===== src/rtl/adder_share_arbiter.sv =====
// Round-robin arbiter sharing one 64-bit ripple adder between requesters.
// Operands and results are registered around the adder.
module adder_64bit (
    input  logic [63:0] a,
    input  logic [63:0] b,
    input  logic        carry_in,
    output logic [63:0] sum,
    output logic        carry_overflow
);

    logic cy;

    always_comb begin
        sum = '0;
        cy  = carry_in;
        for (int i = 0; i < 64; i++) begin
            sum[i] = a[i] ^ b[i] ^ cy;
            cy     = (a[i] & b[i]) | (cy & (a[i] ^ b[i]));
        end
        carry_overflow = cy;
    end

endmodule

module adder_share_arbiter #(
    parameter int NUM_REQ = 3,
    parameter int ID_W    = 2
) (
    input  logic                   clk,
    input  logic                   rst,
    input  logic [NUM_REQ-1:0]     req_valid,
    input  logic [NUM_REQ*64-1:0]  req_a,
    input  logic [NUM_REQ*64-1:0]  req_b,
    output logic [NUM_REQ-1:0]     req_ready,
    output logic                   rsp_valid,
    input  logic                   rsp_ready,
    output logic [63:0]            rsp_sum,
    output logic                   rsp_carry,
    output logic [ID_W-1:0]        rsp_id
);

    typedef enum logic [1:0] {
        IDLE,
        CALC,
        RESP
    } state_t;

    state_t state;
    state_t state_nxt;

    logic [ID_W-1:0]    rr_ptr;
    logic [ID_W-1:0]    grant_id;
    logic [NUM_REQ-1:0] grant_oh;
    logic               grant_any;
    logic               accept;
    logic [63:0]        sel_a;
    logic [63:0]        sel_b;
    logic [63:0]        op_a;
    logic [63:0]        op_b;
    logic [ID_W-1:0]    op_id;
    logic [63:0]        add_sum;
    logic               add_carry;
    int                 idx;

    // Rotating priority search starting at rr_ptr
    always_comb begin
        grant_any = 1'b0;
        grant_id  = '0;
        grant_oh  = '0;
        idx       = 0;
        for (int k = 0; k < NUM_REQ; k++) begin
            idx = int'(rr_ptr) + k;
            if (idx >= NUM_REQ) begin
                idx = idx - NUM_REQ;
            end
            if (!grant_any && req_valid[idx]) begin
                grant_any     = 1'b1;
                grant_id      = ID_W'(idx);
                grant_oh[idx] = 1'b1;
            end
        end
    end

    // One-hot AND-OR operand select
    always_comb begin
        sel_a = '0;
        sel_b = '0;
        for (int i = 0; i < NUM_REQ; i++) begin
            if (grant_oh[i]) begin
                sel_a = sel_a | req_a[64*i +: 64];
                sel_b = sel_b | req_b[64*i +: 64];
            end
        end
    end

    assign accept    = (state == IDLE) && !rst && grant_any;
    assign req_ready = ((state == IDLE) && !rst) ? grant_oh : '0;

    adder_64bit u_adder (
        .a              (op_a),
        .b              (op_b),
        .carry_in       (1'b0),
        .sum            (add_sum),
        .carry_overflow (add_carry)
    );

    always_ff @(posedge clk) begin
        if (rst) begin
            state <= IDLE;
        end else begin
            state <= state_nxt;
        end
    end

    always_comb begin
        state_nxt = state;
        unique case (state)
            IDLE: begin
                if (accept) begin
                    state_nxt = CALC;
                end
            end
            CALC: begin
                state_nxt = RESP;
            end
            RESP: begin
                if (rsp_ready) begin
                    state_nxt = IDLE;
                end
            end
            default: begin
                state_nxt = IDLE;
            end
        endcase
    end

    always_ff @(posedge clk) begin
        if (rst) begin
            rr_ptr    <= '0;
            op_a      <= '0;
            op_b      <= '0;
            op_id     <= '0;
            rsp_valid <= 1'b0;
            rsp_sum   <= '0;
            rsp_carry <= 1'b0;
            rsp_id    <= '0;
        end else begin
            if (accept) begin
                op_a  <= sel_a;
                op_b  <= sel_b;
                op_id <= grant_id;
                if (grant_id == ID_W'(NUM_REQ - 1)) begin
                    rr_ptr <= '0;
                end else begin
                    rr_ptr <= grant_id + 1'b1;
                end
            end
            if (state == CALC) begin
                rsp_sum   <= add_sum;
                rsp_carry <= add_carry;
                rsp_id    <= op_id;
                rsp_valid <= 1'b1;
            end
            if ((state == RESP) && rsp_ready) begin
                rsp_valid <= 1'b0;
            end
        end
    end

endmodule


===== config.mk =====
export PLATFORM = asap7
export DESIGN_NAME = adder_share_arbiter
export DESIGN_NICKNAME = d
export VERILOG_FILES = /design/src/rtl/adder_share_arbiter.sv
export SDC_FILE = /design/constraint.sdc
export NUM_CORES = 1
export LEC_CHECK = 0
export ABC_AREA = 0
export ABC_CLOCK_PERIOD_IN_PS = 1990
export BUFFER_PORTS_ARGS = -buffer_cell BUFx2_ASAP7_75t_R
export CAP_MARGIN = 30
export CORE_ASPECT_RATIO = 0.5
export CORE_MARGIN = 0.75
export CORE_UTILIZATION = 45
export CORNER = BC
export DETAILED_ROUTE_END_ITERATION = 8
export PLACE_DENSITY_LB_ADDON = 0.05
export SYNTH_ARGS = -nofsm -noshare
export SYNTH_HDL_FRONTEND = slang
export SYNTH_SLANG_ARGS = --single-unit

===== constraint.sdc =====
# times in ps, capacitances in fF
create_clock -name clk -period 1990 [get_ports clk]
set_input_delay 398 -clock clk [delete_from_list [all_inputs] [get_ports clk]]
set_output_delay 398 -clock clk [all_outputs]
set_load 1 [all_outputs]

Yosys cells after proc, flatten, opt, wreduce, memory -nomap -nowiden --
Index checks and enable logic that the tools add are counted.
Storage, ports and cells: bits in registers 202, bits in latches 0, RAM bits 0, ROM bits 0, input port bits 390, output and inout bits 71, word-level logic and storage cells 404, memories 0
Cells by class: add/subtract/negate cells 6, multiply operators 0, div/mod/pow operators 0, order comparisons 9, equal/unequal tests 5, shift operators 0, mux-type cells 38, bitwise logic cells 323, reduce and logical (&&, ||, !) cells 14
Operators with widths (count):
- $mux 64 | 6
- $or 64x64->64 | 4
- $and 1x1->1 | 127
- $xor 1x1->1 | 127
- $ge 32x1->1 const B | 3
- $lt 32x4->1 const B | 3
- $mux 32 | 3
- $or 1x1->1 | 63
- $mux 1 | 12
- $mux 2 | 6
- $mux 3 | 4
- $logic_and 1x1->1 | 8
- $sub 3x2->4 const B | 2
- $bmux 1 s2 | 3
- $demux 1 s2 | 3
- $ge 3x2->1 const B | 2
- $or 3x3->3 | 2
- $pmux 2 s3 | 1
- $eq 2x2->1 const B | 2
- $ne 2x2->1 const B | 2
- $add 2x1->3 const B | 1
- $add 2x2->3 const B | 1
- $logic_not 1->1 | 3
- $sub 2x2->3 const B | 1
- other kinds (6) | 6

Longest topological paths before layout --
Gate-level depths: netlist of the first run.
word-level depth 127, depth in mapped cells 128, gate-level depth less buffers 128

Hierarchy --
Synthesis of the first run repeated with hierarchy kept, for this count alone.
Unflattened totals: cell total of the unflattened synthesis 1127, area, all modules 153.003 um^2
By module, submodules not included:
- adder_share_arbiter | instances 1, cells an instance 935, area each 130.608 um^2, seq. area each 58.612 um^2
- adder_64bit | instances 1, cells an instance 192, area each 22.395 um^2, seq. area each 0.000 um^2

Worst setup path after synthesis of the first run --
OpenSTA, ideal clock, no wires.
path kind register to register, start register op_b[0], end register rsp_sum[63], setup time 15.2 ps, data arrival time 1833.7 ps, required time 1974.8 ps, slack 141.1 ps, stages on the path, launching flop included 129, buffers on the path 0, period minus slack after synthesis 1848.9 ps, path through DFFHQNx1 > NOR2x1 > FAx1 > INVx1 > FAx1 > INVx1 > FAx1 > INVx1 > FAx1 > INVx1 > FAx1 > INVx1 > FAx1 > INVx1 > FAx1 > INVx1 > FAx1 > INVx1 > [... 93 more ...] > INVx1 > FAx1 > INVx1 > FAx1 > INVx1 > FAx1 > INVx1 > FAx1 > INVx1 > FAx1 > INVx1 > FAx1 > INVx1 > FAx1 > INVx1 > FAx1 > NAND2x1 > OA211x2
On the way: word-level cells in the longest chain between the ends 126
Ends and longest elaborated chain:
- start, declared | RTL line 59 | logic [63:0] op_b;
- start signal, assigned | RTL line 150 | op_b <= sel_b;
- $and 1x1->1 (2 in series) | RTL line 18 | cy = (a[i] & b[i]) | (cy & (a[i] ^ b[i]));
- $or 1x1->1 | RTL line 18
- $and 1x1->1 | RTL line 18
- $or 1x1->1 | RTL line 18
- $and 1x1->1 | RTL line 18
- $or 1x1->1 | RTL line 18
- $and 1x1->1 | RTL line 18
- $or 1x1->1 | RTL line 18
- [... 109 more ...]
- $or 1x1->1 | RTL line 18
- $and 1x1->1 | RTL line 18
- $or 1x1->1 | RTL line 18
- $and 1x1->1 | RTL line 18
- $or 1x1->1 | RTL line 18
- $and 1x1->1 | RTL line 18
- $or 1x1->1 | RTL line 18
- $xor 1x1->1 | RTL line 17 | sum[i] = a[i] ^ b[i] ^ cy;
- end signal, assigned | RTL line 159 | rsp_sum <= add_sum;
- end, declared | RTL line 37 | output logic [63:0] rsp_sum,
No other way between the ends. A chain may end at the register's enable or synchronous reset.

Final worst setup path of the first run --
Ends and elaborated chain as after synthesis.

==> impl_metrics.sql, run 1 <==
INSERT INTO impl_metrics (metric_group, metric, value, unit) VALUES
('setup_path', 'reg_to_reg_start', 'op_b[0]', ''),
('global_routing', 'first_global_vias', '11900', ''),
('synthesis', 'post_synth_inst_count', '1054', ''),
('timing', 'timing.final.ws_setup', '64.3', 'ps'),
('setup_path', 'worstSetupPathType', 'reg2reg', ''),
('clocking', 'clock_latency', '61', 'ps'),
('setup_path', 'worst_r2r_path_depth', '128', ''),
('cells_and_area', 'num_antenna_cells', '0', ''),
('drt', 'dr.first_iter.drc_count', '366', ''),
('drt', 'm3_wirelength', '1760', 'um'),
('floorplan', 'ioPinCount', '461', ''),
('floorplan', 'die_area', '384', 'um2'),
('synthesis', 'yosys_register_bits', '201', ''),
('setup_path', 'critPathLaunchType', 'flop', ''),
('hold_path', 'worstHoldEndpoint', 'rsp_sum[17]', ''),
('hold_path', 'hold_start', 'rsp_sum[17]', ''),
('global_routing', 'globalRouteOverflowTotal', '0', ''),
('global_routing', 'pin_count_of_the_biggest_net_entering_global_routing', '132', ''),
('floorplan', 'die_h', '14.2', 'um'),
('setup_path', 'arrival', '1976', 'ps'),
('synthesis', 'yosys-top-cells-count', 'INVx1 (265), DFFHQNx1 (201), AO222x2 (128), AO32x1 (128), BUFx2 (88)', ''),
('synthesis', 'synthArstFlopShare', '0', ''),
('clocking', 'ctsLongestPathBuffers', '3', ''),
('floorplan', 'die_width', '27.0', 'um'),
('timing', 'worst_slew_margin_rel', '0.312', ''),
('drt', 'num_vias', '12400', ''),
('hold_path', 'worstHoldPathType', 'reg2reg', ''),
('clocking', 'root_buffer', 'BUFx8', ''),
('timing', 'tightest_slew', '220', 'ps'),
('setup_path', 'worstPathMaxFanout', '3', ''),
('global_routing', 'gr-usage-all-layers', '0.118', ''),
('place', 'port_buffers', '460', ''),
('setup_path', 'slowest_delay', '45', 'ps'),
('synthesis', 'largest_area_contributor_in_the_synthesized_netlist', 'DFFHQNx1', ''),
('clocking', 'ctsHtreeMaxLevel', '1', ''),
('cells_and_area', 'layout-drive-gt1-share', '0.486', ''),
('place', 'gp_congestion', '0.587', ''),
('timing', 'number_of_hold_violations_in_the_final_report', '0', ''),
('synthesis', 'post_synth_main_area_contributors', 'DFFHQNx1 (40%), AO222x2 (15%), AO32x1 (10%)', ''),
('setup_path', 'critical_path.reg2reg.endpoint', 'rsp_sum[63]', ''),
('timing', 'grt_setup_unrepaired', 'yes', ''),
('run_status', 'outcome', 'finished clean', ''),
('cells_and_area', 'final_layout_fill_cell_count', '1662', ''),
('clocking', 'clk_transition_reported_paths', '15', 'ps'),
('timing', 'timing.final.crit_share', '0.968', ''),
('synthesis', 'yosys.cell_count.top_type', 'INVx1', ''),
('timing', 'min_period', '1926', 'ps'),
('drt', 'wl_per_cell', '2.50', 'um'),
('power', 'leakagePower', '0.109', 'uW'),
('timing', 'fin_hold_ws', '51.4', 'ps'),
('timing', 'finClkSkew', '6.62', 'ps'),
('drt', 'drt-m2-wl', '1300', 'um'),
('synthesis', 'synthDominantCellAreaShare', '0.402', ''),
('synthesis', 'syn_area_per_cell', '0.138', 'um2'),
('setup_path', 'critical_path_required', '2040', 'ps'),
('synthesis', 'mappedNetlistNets', '1507', ''),
('power', 'cellPowerDensity', '2380', 'nW/um2'),
('cells_and_area', 'area_growth_syn_to_layout', '23.3', '%'),
('setup_path', 'slowest_stage', 'DFFHQNx1', ''),
('clocking', 'cts_buffers', '11', ''),
('setup_path', 'crit_top_cell', 'FAx1', ''),
('timing', 'timing.fmax', '519', 'MHz'),
('setup_path', 'setup.reg_to_reg.worst_slack', '64', 'ps'),
('hold_path', 'hold-path-cell-count', '2', ''),
('drt', 'drtPass1Iterations', '4', ''),
('drt', 'antenna_violation_net_count_after_detailed_routing', '0', ''),
('drt', 'post-route-drc-count', '0', ''),
('synthesis', 'ys.flop_type', 'DFFHQNx1', ''),
('clocking', 'cts.sink_count', '201', ''),
('floorplan', 'effective_utilization_at_floorplan', '0.462', ''),
('drt', 'detail_route.vias_per_cell', '7.99', '');
-- timing repair --
action	in CTS	in global routing
setup buffers	0	3
setup endpoints to repair	0	4
hold buffers	0	0
-- state kept, by name, summed over array words and instances, names as in the netlist --
signal and flops:
op_a 64, op_b 64, op_id 1, rr_ptr 2
rsp_carry 1, rsp_id 2, rsp_sum 64, rsp_valid 1
state 2
-- how the worst max path moves through the flow --
stage                        from     endpoint  slack (ps)  cells after the start
after floorplan           op_b[0]  rsp_sum[63]         141                    128
after global placement    op_b[0]  rsp_sum[63]          65                    128
after detailed placement  op_b[0]  rsp_sum[63]          46                    128
after CTS                 op_b[0]  rsp_sum[63]          34                    128
after global routing      op_b[0]  rsp_sum[63]         -67                    128
final                     op_b[0]  rsp_sum[63]          64                    128
-- through the flow --
step,instance area [um2],instances,power (uW),setup TNS (ps)
after global routing,180,1553,441,-156
after CTS,179,1549,431,0
after floorplan,146,1054,294,0
after global placement,175,1530,325,0
after detailed placement,175,1532,326,0
final,180,1553,429,0
-- per-layer routing --
metal  vias to the layer above  part of all wire  GRT usage
M7                           -                 0          0
M6                           0                 0          0
M5                           0              0.10     0.0538
M4                         383              0.11     0.0422
M3                        1020              0.45      0.235
M2                        6526              0.33      0.246
M1                        4479                 -          -
-- cell type report --
cell class	count	area (um2)	share of cell area
clock buffers	15	3.95	0.0220
multi-input cells	481	66.8	0.372
flip-flops and latches	201	58.6	0.326
inverters	266	11.7	0.0648
repair buffers	472	35.3	0.196
clock inverters	2	0.146	0.000811
well taps	116	3.38	0.0188
-- power by group --
part | internal [uW] | switching [uW] | total, uW
Clock | 56.1 | 52.3 | 108
Combinational | 64.8 | 66.2 | 131
Sequential | 184 | 5.89 | 190
Total | 304 | 124 | 429
-- cells by family (layout without fill, tap and decap cells) --
logic type | Yosys count | in the layout | synth area share
fa+ha+maj | 63 | 63 | 0.0881
flops | 201 | 201 | 0.402
xor+xnor | 1 | 1 | 0.00110
buf+inv | 372 | 755 | 0.141
compound gates | 336 | 336 | 0.319
simple gates | 81 | 81 | 0.0495
-- layout by cell type, fill, tap and decap left out, types with 4 or more instances in the layout --
master	instances
BUFx2	461
AO222x2	128
DFFHQNx1	201
OA21x2	5
OA211x2	69
FAx1	63
AO32x1	128
BUFx3	9
NAND2x1	67
INVx1	265
BUFx16f	11
NOR2x1	4
-- worst max-delay path: cells and delay by family (launching register included) --
family | cells | cell delay [ps]
AND/OR/NAND/NOR | 2 | 28
AO/OA/AOI/OAI | 1 | 21
adder cells (fa/ha/maj) | 63 | 1070
buffers and inverters | 62 | 744
flip-flops | 1 | 45
(Power assumes the default switching activity.)
==> run 2, diff against run 1 <==
- SYNTH_HIERARCHICAL: not set -> 1
- SYNTH_MINIMUM_KEEP_SIZE: not set -> 0
==> impl_metrics.sql, run 2 <==
INSERT INTO impl_metrics (metric_group, metric, value, unit) VALUES
('timing', 'timing.final.ws_setup', '-41.8', 'ps'),
('timing', 'number_of_hold_violations_in_the_final_report', '0', ''),
('global_routing', 'globalRouteOverflowTotal', '0', ''),
('synthesis', 'ys.warnings.count', '33', ''),
('global_routing', 'first_global_vias', '12700', ''),
('floorplan', 'effective_utilization_at_floorplan', '0.454', ''),
('floorplan', 'die_h', '14.5', 'um'),
('cells_and_area', 'num_antenna_cells', '0', ''),
('clocking', 'clock_latency', '61', 'ps'),
('clocking', 'clock_tree_from_tritoncts', 'built', ''),
('synthesis', 'ys.flop_type', 'DFFHQNx1', ''),
('place', 'area_of_placed_instances', '182', 'um2'),
('place', 'gp_congestion', '0.567', ''),
('timing', 'setup_violations_final', '3', ''),
('timing', 'finClkSkew', '6.19', 'ps'),
('timing', 'report.final.slew_viol_count', '0', ''),
('synthesis', 'synth_area', '153', 'um2'),
('synthesis', 'yosys_register_bits', '201', ''),
('job', 'max_cap_violations', '0', ''),
('drt', 'post-route-drc-count', '0', ''),
('timing', 'worst_slew_margin_rel', '0.0724', ''),
('place', 'port_buffers', '460', ''),
('drt', 'detail_route.vias_per_cell', '7.90', ''),
('clocking', 'ctsHtreeMaxLevel', '1', ''),
('run_status', 'outcome', 'complete, but fails checks', ''),
('drt', 'drtPass1Iterations', '6', ''),
('clocking', 'cts_buffers', '11', ''),
('synthesis', 'synth_sequential_area_ratio', '0.383', ''),
('setup_path', 'critPathLaunchType', 'flop', ''),
('drt', 'dr.first_iter.drc_count', '443', ''),
('floorplan', 'die_area', '401', 'um2'),
('clocking', 'ctsLongestPathBuffers', '3', ''),
('setup_path', 'arrival', '2083', 'ps'),
('cells_and_area', 'fin_area', '186', 'um2'),
('synthesis', 'yosys.cell_count.top_type', 'INVx1', ''),
('setup_path', 'slowest_delay', '45', 'ps'),
('timing', 'min_period', '2032', 'ps'),
('timing', 'fin_hold_ws', '41.6', 'ps'),
('power', 'leakagePower', '0.111', 'uW'),
('timing', 'tightest_slew', '297', 'ps'),
('cells_and_area', 'final_layout_fill_cell_count', '1834', ''),
('global_routing', 'grt_first_pass_wirelength', '6120', 'um'),
('floorplan', 'ioPinCount', '461', ''),
('setup_path', 'worstPathMaxFanout', '2', ''),
('synthesis', 'syn_area_per_cell', '0.136', 'um2'),
('synthesis', 'netlist-cell-type-count', '25', ''),
('floorplan', 'fp.coreArea', '337', 'um2'),
('cells_and_area', 'leading_cell_type_in_the_layout_fill_and_taps_excluded', 'BUFx2', ''),
('synthesis', 'post_synth_main_area_contributors', 'DFFHQNx1 (38%), AO222x2 (15%), AO32x1 (9.8%)', ''),
('setup_path', 'end_kind', 'flop', ''),
('timing', 'grt_setup_unrepaired', 'yes', ''),
('synthesis', 'yosys-top-cells-count', 'INVx1 (203), DFFHQNx1 (201), INVx3 (129)', ''),
('global_routing', 'pin_count_of_the_biggest_net_entering_global_routing', '88', ''),
('cells_and_area', 'layout.cells.most_common_list', 'BUFx2 (460), INVx1 (200), DFFHQNx1 (200), INVx3 (130)', ''),
('floorplan', 'die_width', '27.6', 'um'),
('place', 'post-dp-hpwl', '2950', 'um'),
('cells_and_area', 'final_core_utilization', '0.552', ''),
('timing', 'timing.fmax', '492', 'MHz'),
('clocking', 'holdBufCountCts', '0', ''),
('drt', 'postRouteWirelength', '4010', 'um'),
('clocking', 'root_buffer', 'BUFx8', ''),
('setup_path', 'worstSetupPathType', 'reg2reg', ''),
('synthesis', 'largest_area_contributor_in_the_synthesized_netlist', 'DFFHQNx1', ''),
('run_status', 'violations', 'negative setup slack', ''),
('clocking', 'clk_transition_reported_paths', '15', 'ps'),
('timing', 'tns', '-65.3', 'ps'),
('cells_and_area', 'nets', '1949', ''),
('synthesis', 'post_synth_inst_count', '1127', ''),
('hold_path', 'worstHoldPathType', 'reg2reg', ''),
('synthesis', 'synthArstFlopShare', '0', ''),
('global_routing', 'gr-usage-all-layers', '0.117', ''),
('synthesis', 'mappedNetlistNets', '1581', ''),
('drt', 'wl_per_cell', '2.48', 'um'),
('drt', 'num_vias', '12800', ''),
('cells_and_area', 'area_growth_syn_to_layout', '21.6', '%'),
('cells_and_area', 'reg.largest.list', 'op_a: 64 flops, op_b: 64 flops, rsp_sum: 64 flops', ''),
('cells_and_area', 'layout-drive-gt1-share', '0.551', ''),
('power', 'power.ir.vdd_worst', '830', 'uV'),
('floorplan', 'count_of_standard_cell_rows', '48', ''),
('timing', 'timing.final.crit_share', '1.02', ''),
('place', 'dp.cells', '1602', ''),
('power', 'cellPowerDensity', '2430', 'nW/um2'),
('drt', 'antenna_violation_net_count_after_detailed_routing', '0', ''),
('setup_path', 'slowest_stage', 'FAx1', ''),
('cells_and_area', 'post_layout_nonfiller_instances', '1619', ''),
('setup_path', 'critical_path_required', '2041', 'ps'),
('synthesis', 'synthDominantCellAreaShare', '0.383', ''),
('clocking', 'cts.sink_count', '201', '');
[run 2: cell count changes after synthesis, sizes merged, moves of 8 or more]
cell / before / now
AO21: 3 / 68
BUF: 106 / 114
INV: 266 / 332
NAND2: 67 / 2
[run 2: layout make-up]
class | instances | area [um2] | share of cell area
Inverter | 332 | 18.3 | 0.0985
Tap cell | 121 | 3.53 | 0.0190
Clock buffer | 15 | 3.91 | 0.0210
Tie cell | 1 | 0.0437 | 0.000235
Multi-Input combinational cell | 479 | 66.7 | 0.359
Clock inverter | 1 | 0.0729 | 0.000392
Timing Repair Buffer | 469 | 34.8 | 0.187
Sequential cell | 201 | 58.6 | 0.315
[run 2: kinds of logic after synthesis]
group,synth area share
AOI/OAI and AO/OA,0.342
adders and majority gates,0.0854
buffers and inverters,0.181
DFF,0.383
other,0.000286
and+or+nand+nor,0.00886
[run 2: layer usage]
metal	wire [um]	up-vias	track usage
M1	-	4660	-
M2	1370	6746	0.245
M3	1870	997	0.235
M4	421	393	0.0403
M5	354	0	0.0527
M6	0	0	0
M7	0	-	0
[run 2: power by group]
| group | leakage (uW) | internal [uW] | switching (uW) |
|---|---|---|---|
| sequential | 0.0326 | 184 | 7.21 |
| clock | 0.00389 | 55.3 | 51.8 |
| combinational | 0.0745 | 76.2 | 77.3 |
| total | 0.111 | 315 | 136 |
[run 2: final timing paths]
| check | start | end | slack, ps | depth (start not counted) |
|---|---|---|---|---|
| max | op_b[0] | rsp_sum[63] | -42 | 130 |
| min | rsp_valid | rsp_valid | 42 | 1 |
| max reg2reg | op_b[0] | rsp_sum[63] | -42 | 130 |
| min reg2reg | rsp_valid | rsp_valid | 42 | 1 |
[run 2: critical path: cells and delay by family, from the launching register on]
family                   cells  cell delay [ps]
adder cells (fa/ha/maj)     64             1432
buffers and inverters       65              516
flip-flops                   1               40
AO/OA/AOI/OAI                1               19
[run 2: what timing repair did]
action                     in CTS  in global routing
setup buffers                   0                  1
pin swaps                       2                  0
setup endpoints to repair       4                  6
gates resized for setup         2                  0
[run 2: metrics by stage]
| step | total power (uW) | setup WS [ps] |
|---|---|---|
| 2_1_floorplan | 317 | 7.65 |
| 3_3_place_gp | 348 | -47.5 |
| 3_5_place_dp | 349 | -53.9 |
| 4_1_cts | 453 | -61.3 |
| 5_1_grt | 465 | -149 |
| 6_report | 452 | -41.8 |
==> run 3, diff against run 2 <==
- CORE_ASPECT_RATIO: 0.5 -> 0.7
==> impl_metrics.sql, run 3 (synthesis gave the netlist of run 2 again) <==
INSERT INTO impl_metrics (metric_group, metric, value, unit) VALUES
('run_status', 'outcome', 'complete, but fails checks', ''),
('run_status', 'violations', 'negative setup slack', ''),
('drt', 'dr.first_iter.drc_count', '471', ''),
('cells_and_area', 'final_layout_fill_cell_count', '1806', ''),
('power', 'finalPower', '463', 'uW'),
('floorplan', 'count_of_standard_cell_rows', '56', ''),
('drt', 'drtPass1Iterations', '4', ''),
('timing', 'report.final.slew_viol_count', '0', ''),
('drt', 'm3_wirelength', '1710', 'um'),
('drt', 'post-route-drc-count', '0', ''),
('floorplan', 'fp.coreArea', '333', 'um2'),
('setup_path', 'slowest_stage', 'FAx1', ''),
('global_routing', 'gr-usage-all-layers', '0.122', ''),
('setup_path', 'critPathLaunchType', 'flop', ''),
('cells_and_area', 'post_layout_nonfiller_instances', '1615', ''),
('cells_and_area', 'final_core_utilization', '0.560', ''),
('power', 'comb_power_frac', '0.333', ''),
('clocking', 'clock_latency', '66', 'ps'),
('power', 'cell_internal_pwr', '321', 'uW'),
('drt', 'antenna_violation_net_count_after_detailed_routing', '0', ''),
('global_routing', 'grt_first_pass_wirelength', '6250', 'um'),
('cells_and_area', 'multi_input_comb_area', '66.7', 'um2'),
('power', 'cellPowerDensity', '2480', 'nW/um2'),
('global_routing', 'pin_count_of_the_biggest_net_entering_global_routing', '82', ''),
('timing', 'finClkSkew', '9.48', 'ps'),
('timing', 'min_period', '2047', 'ps'),
('cells_and_area', 'area_growth_syn_to_layout', '22.0', '%'),
('floorplan', 'effective_utilization_at_floorplan', '0.459', ''),
('drt', 'wl_per_cell', '2.59', 'um'),
('floorplan', 'ioPinCount', '461', ''),
('power', 'clock_power_share', '0.255', ''),
('clocking', 'root_buffer', 'BUFx8', ''),
('drt', 'drt-m2-wl', '1630', 'um'),
('global_routing', 'globalRouteOverflowTotal', '0', ''),
('power', 'share_seq_of_total_power', '0.413', ''),
('floorplan', 'die_h', '16.9', 'um'),
('timing', 'tightest_slew', '299', 'ps'),
('power', 'switchingPower', '142', 'uW'),
('drt', 'detailroute.wirelength.m4', '529', 'um'),
('cells_and_area', 'reg.largest.list', 'op_a: 64 flops, op_b: 64 flops, rsp_sum: 64 flops', ''),
('hold_path', 'worstHoldPathType', 'reg2reg', ''),
('clocking', 'clk_transition_reported_paths', '17', 'ps'),
('drt', 'num_vias', '12700', ''),
('place', 'gp_congestion', '0.583', ''),
('place', 'dp.cells', '1593', ''),
('cells_and_area', 'fin_area', '187', 'um2'),
('clocking', 'cts_buffers', '12', ''),
('place', 'post-dp-hpwl', '3070', 'um'),
('timing', 'timing.fmax', '489', 'MHz'),
('clocking', 'ctsHtreeMaxLevel', '1', ''),
('timing', 'number_of_hold_violations_in_the_final_report', '0', ''),
('setup_path', 'end_kind', 'flop', ''),
('cells_and_area', 'layout-drive-gt1-share', '0.552', ''),
('setup_path', 'worstSetupPathType', 'reg2reg', ''),
('cells_and_area', 'leading_cell_type_in_the_layout_fill_and_taps_excluded', 'BUFx2', ''),
('setup_path', 'arrival', '2103', 'ps'),
('timing', 'timing.final.ws_setup', '-56.7', 'ps'),
('global_routing', 'first_global_vias', '11900', ''),
('cells_and_area', 'layout.cells.most_common_list', 'BUFx2 (461), INVx1 (200), DFFHQNx1 (200), INVx3 (130)', ''),
('timing', 'setup_violations_final', '3', ''),
('timing', 'worst_slew_margin_rel', '0.0654', ''),
('setup_path', 'slowest_delay', '44', 'ps'),
('floorplan', 'die_area', '398', 'um2'),
('timing', 'grt_setup_unrepaired', 'yes', ''),
('setup_path', 'critical_path_required', '2047', 'ps'),
('cells_and_area', 'num_antenna_cells', '0', ''),
('place', 'area_of_placed_instances', '181', 'um2'),
('clocking', 'ctsLongestPathBuffers', '3', ''),
('clocking', 'cts.sink_count', '201', ''),
('timing', 'timing.final.crit_share', '1.03', ''),
('floorplan', 'die_width', '23.5', 'um'),
('drt', 'detail_route.vias_per_cell', '7.88', ''),
('power', 'power.ir.vdd_worst', '1530', 'uV'),
('timing', 'tns', '-112', 'ps'),
('clocking', 'clock_tree_from_tritoncts', 'built', ''),
('cells_and_area', 'seqCellArea', '58.6', 'um2'),
('power', 'leakagePower', '0.112', 'uW'),
('job', 'max_cap_violations', '0', ''),
('drt', 'postRouteWirelength', '4190', 'um'),
('place', 'port_buffers', '460', ''),
('setup_path', 'worstPathMaxFanout', '2', ''),
('power', 'switching_share', '0.306', ''),
('cells_and_area', 'nets', '1951', '');
run 3: final timing paths:
kind / from / endpoint / slack, ps / cells after the start
min: rsp_valid / rsp_valid / 40 / 1
min reg2reg: rsp_valid / rsp_valid / 40 / 1
max reg2reg: op_b[0] / rsp_sum[63] / -57 / 130
max: op_b[0] / rsp_sum[63] / -57 / 130
run 3: power groups by stage:
stage | sequential (uW) | clock (uW) | combinational, uW
5_1_grt | 192 | 123 | 161
4_1_cts | 191 | 119 | 154
3_3_place_gp | 196 | 0 | 153
2_1_floorplan | 194 | 0 | 123
6_report | 191 | 118 | 154
3_5_place_dp | 196 | 0 | 153
run 3: per-layer routing:
metal / share of wire / GRT usage / vias up
M7: 0 / 0 / -
M2: 0.39 / 0.296 / 6682
M3: 0.41 / 0.210 / 1036
M4: 0.13 / 0.0512 / 337
M6: 0 / 0 / 0
M1: - / - / 4668
M5: 0.076 / 0.0464 / 2
run 3: stage by stage:
stage,worst slack [ps],hold WS [ps]
floorplan,7.65,38.8
detailed placement,-64.4,40.3
global route,-153,42.6
CTS,-68.0,41.0
global placement,-48.7,40.5
finish,-56.7,40.3
run 3: layout make-up:
cell class / count / area share
multi-input cells: 479 / 0.358
flip-flops and latches: 201 / 0.314
repair buffers: 470 / 0.186
inverters: 332 / 0.0982
clock buffers: 17 / 0.0229
well taps: 112 / 0.0175
clock inverters: 3 / 0.00414
tie cells: 1 / 0.000234
run 3: critical path: cells and delay by family (launching register included):
family | cells | cell delay [ps]
flip-flops | 1 | 40
AO/OA/AOI/OAI | 1 | 19
adder cells (fa/ha/maj) | 64 | 1443
buffers and inverters | 65 | 518
run 3: what timing repair did:
| action | 4_1_cts | 5_1_grt |
|---|---|---|
| setup buffers | 1 | 0 |
| hold buffers | 0 | 0 |
| endpoints found under the setup margin | 4 | 6 |
| gates resized for setup | 2 | 0 |
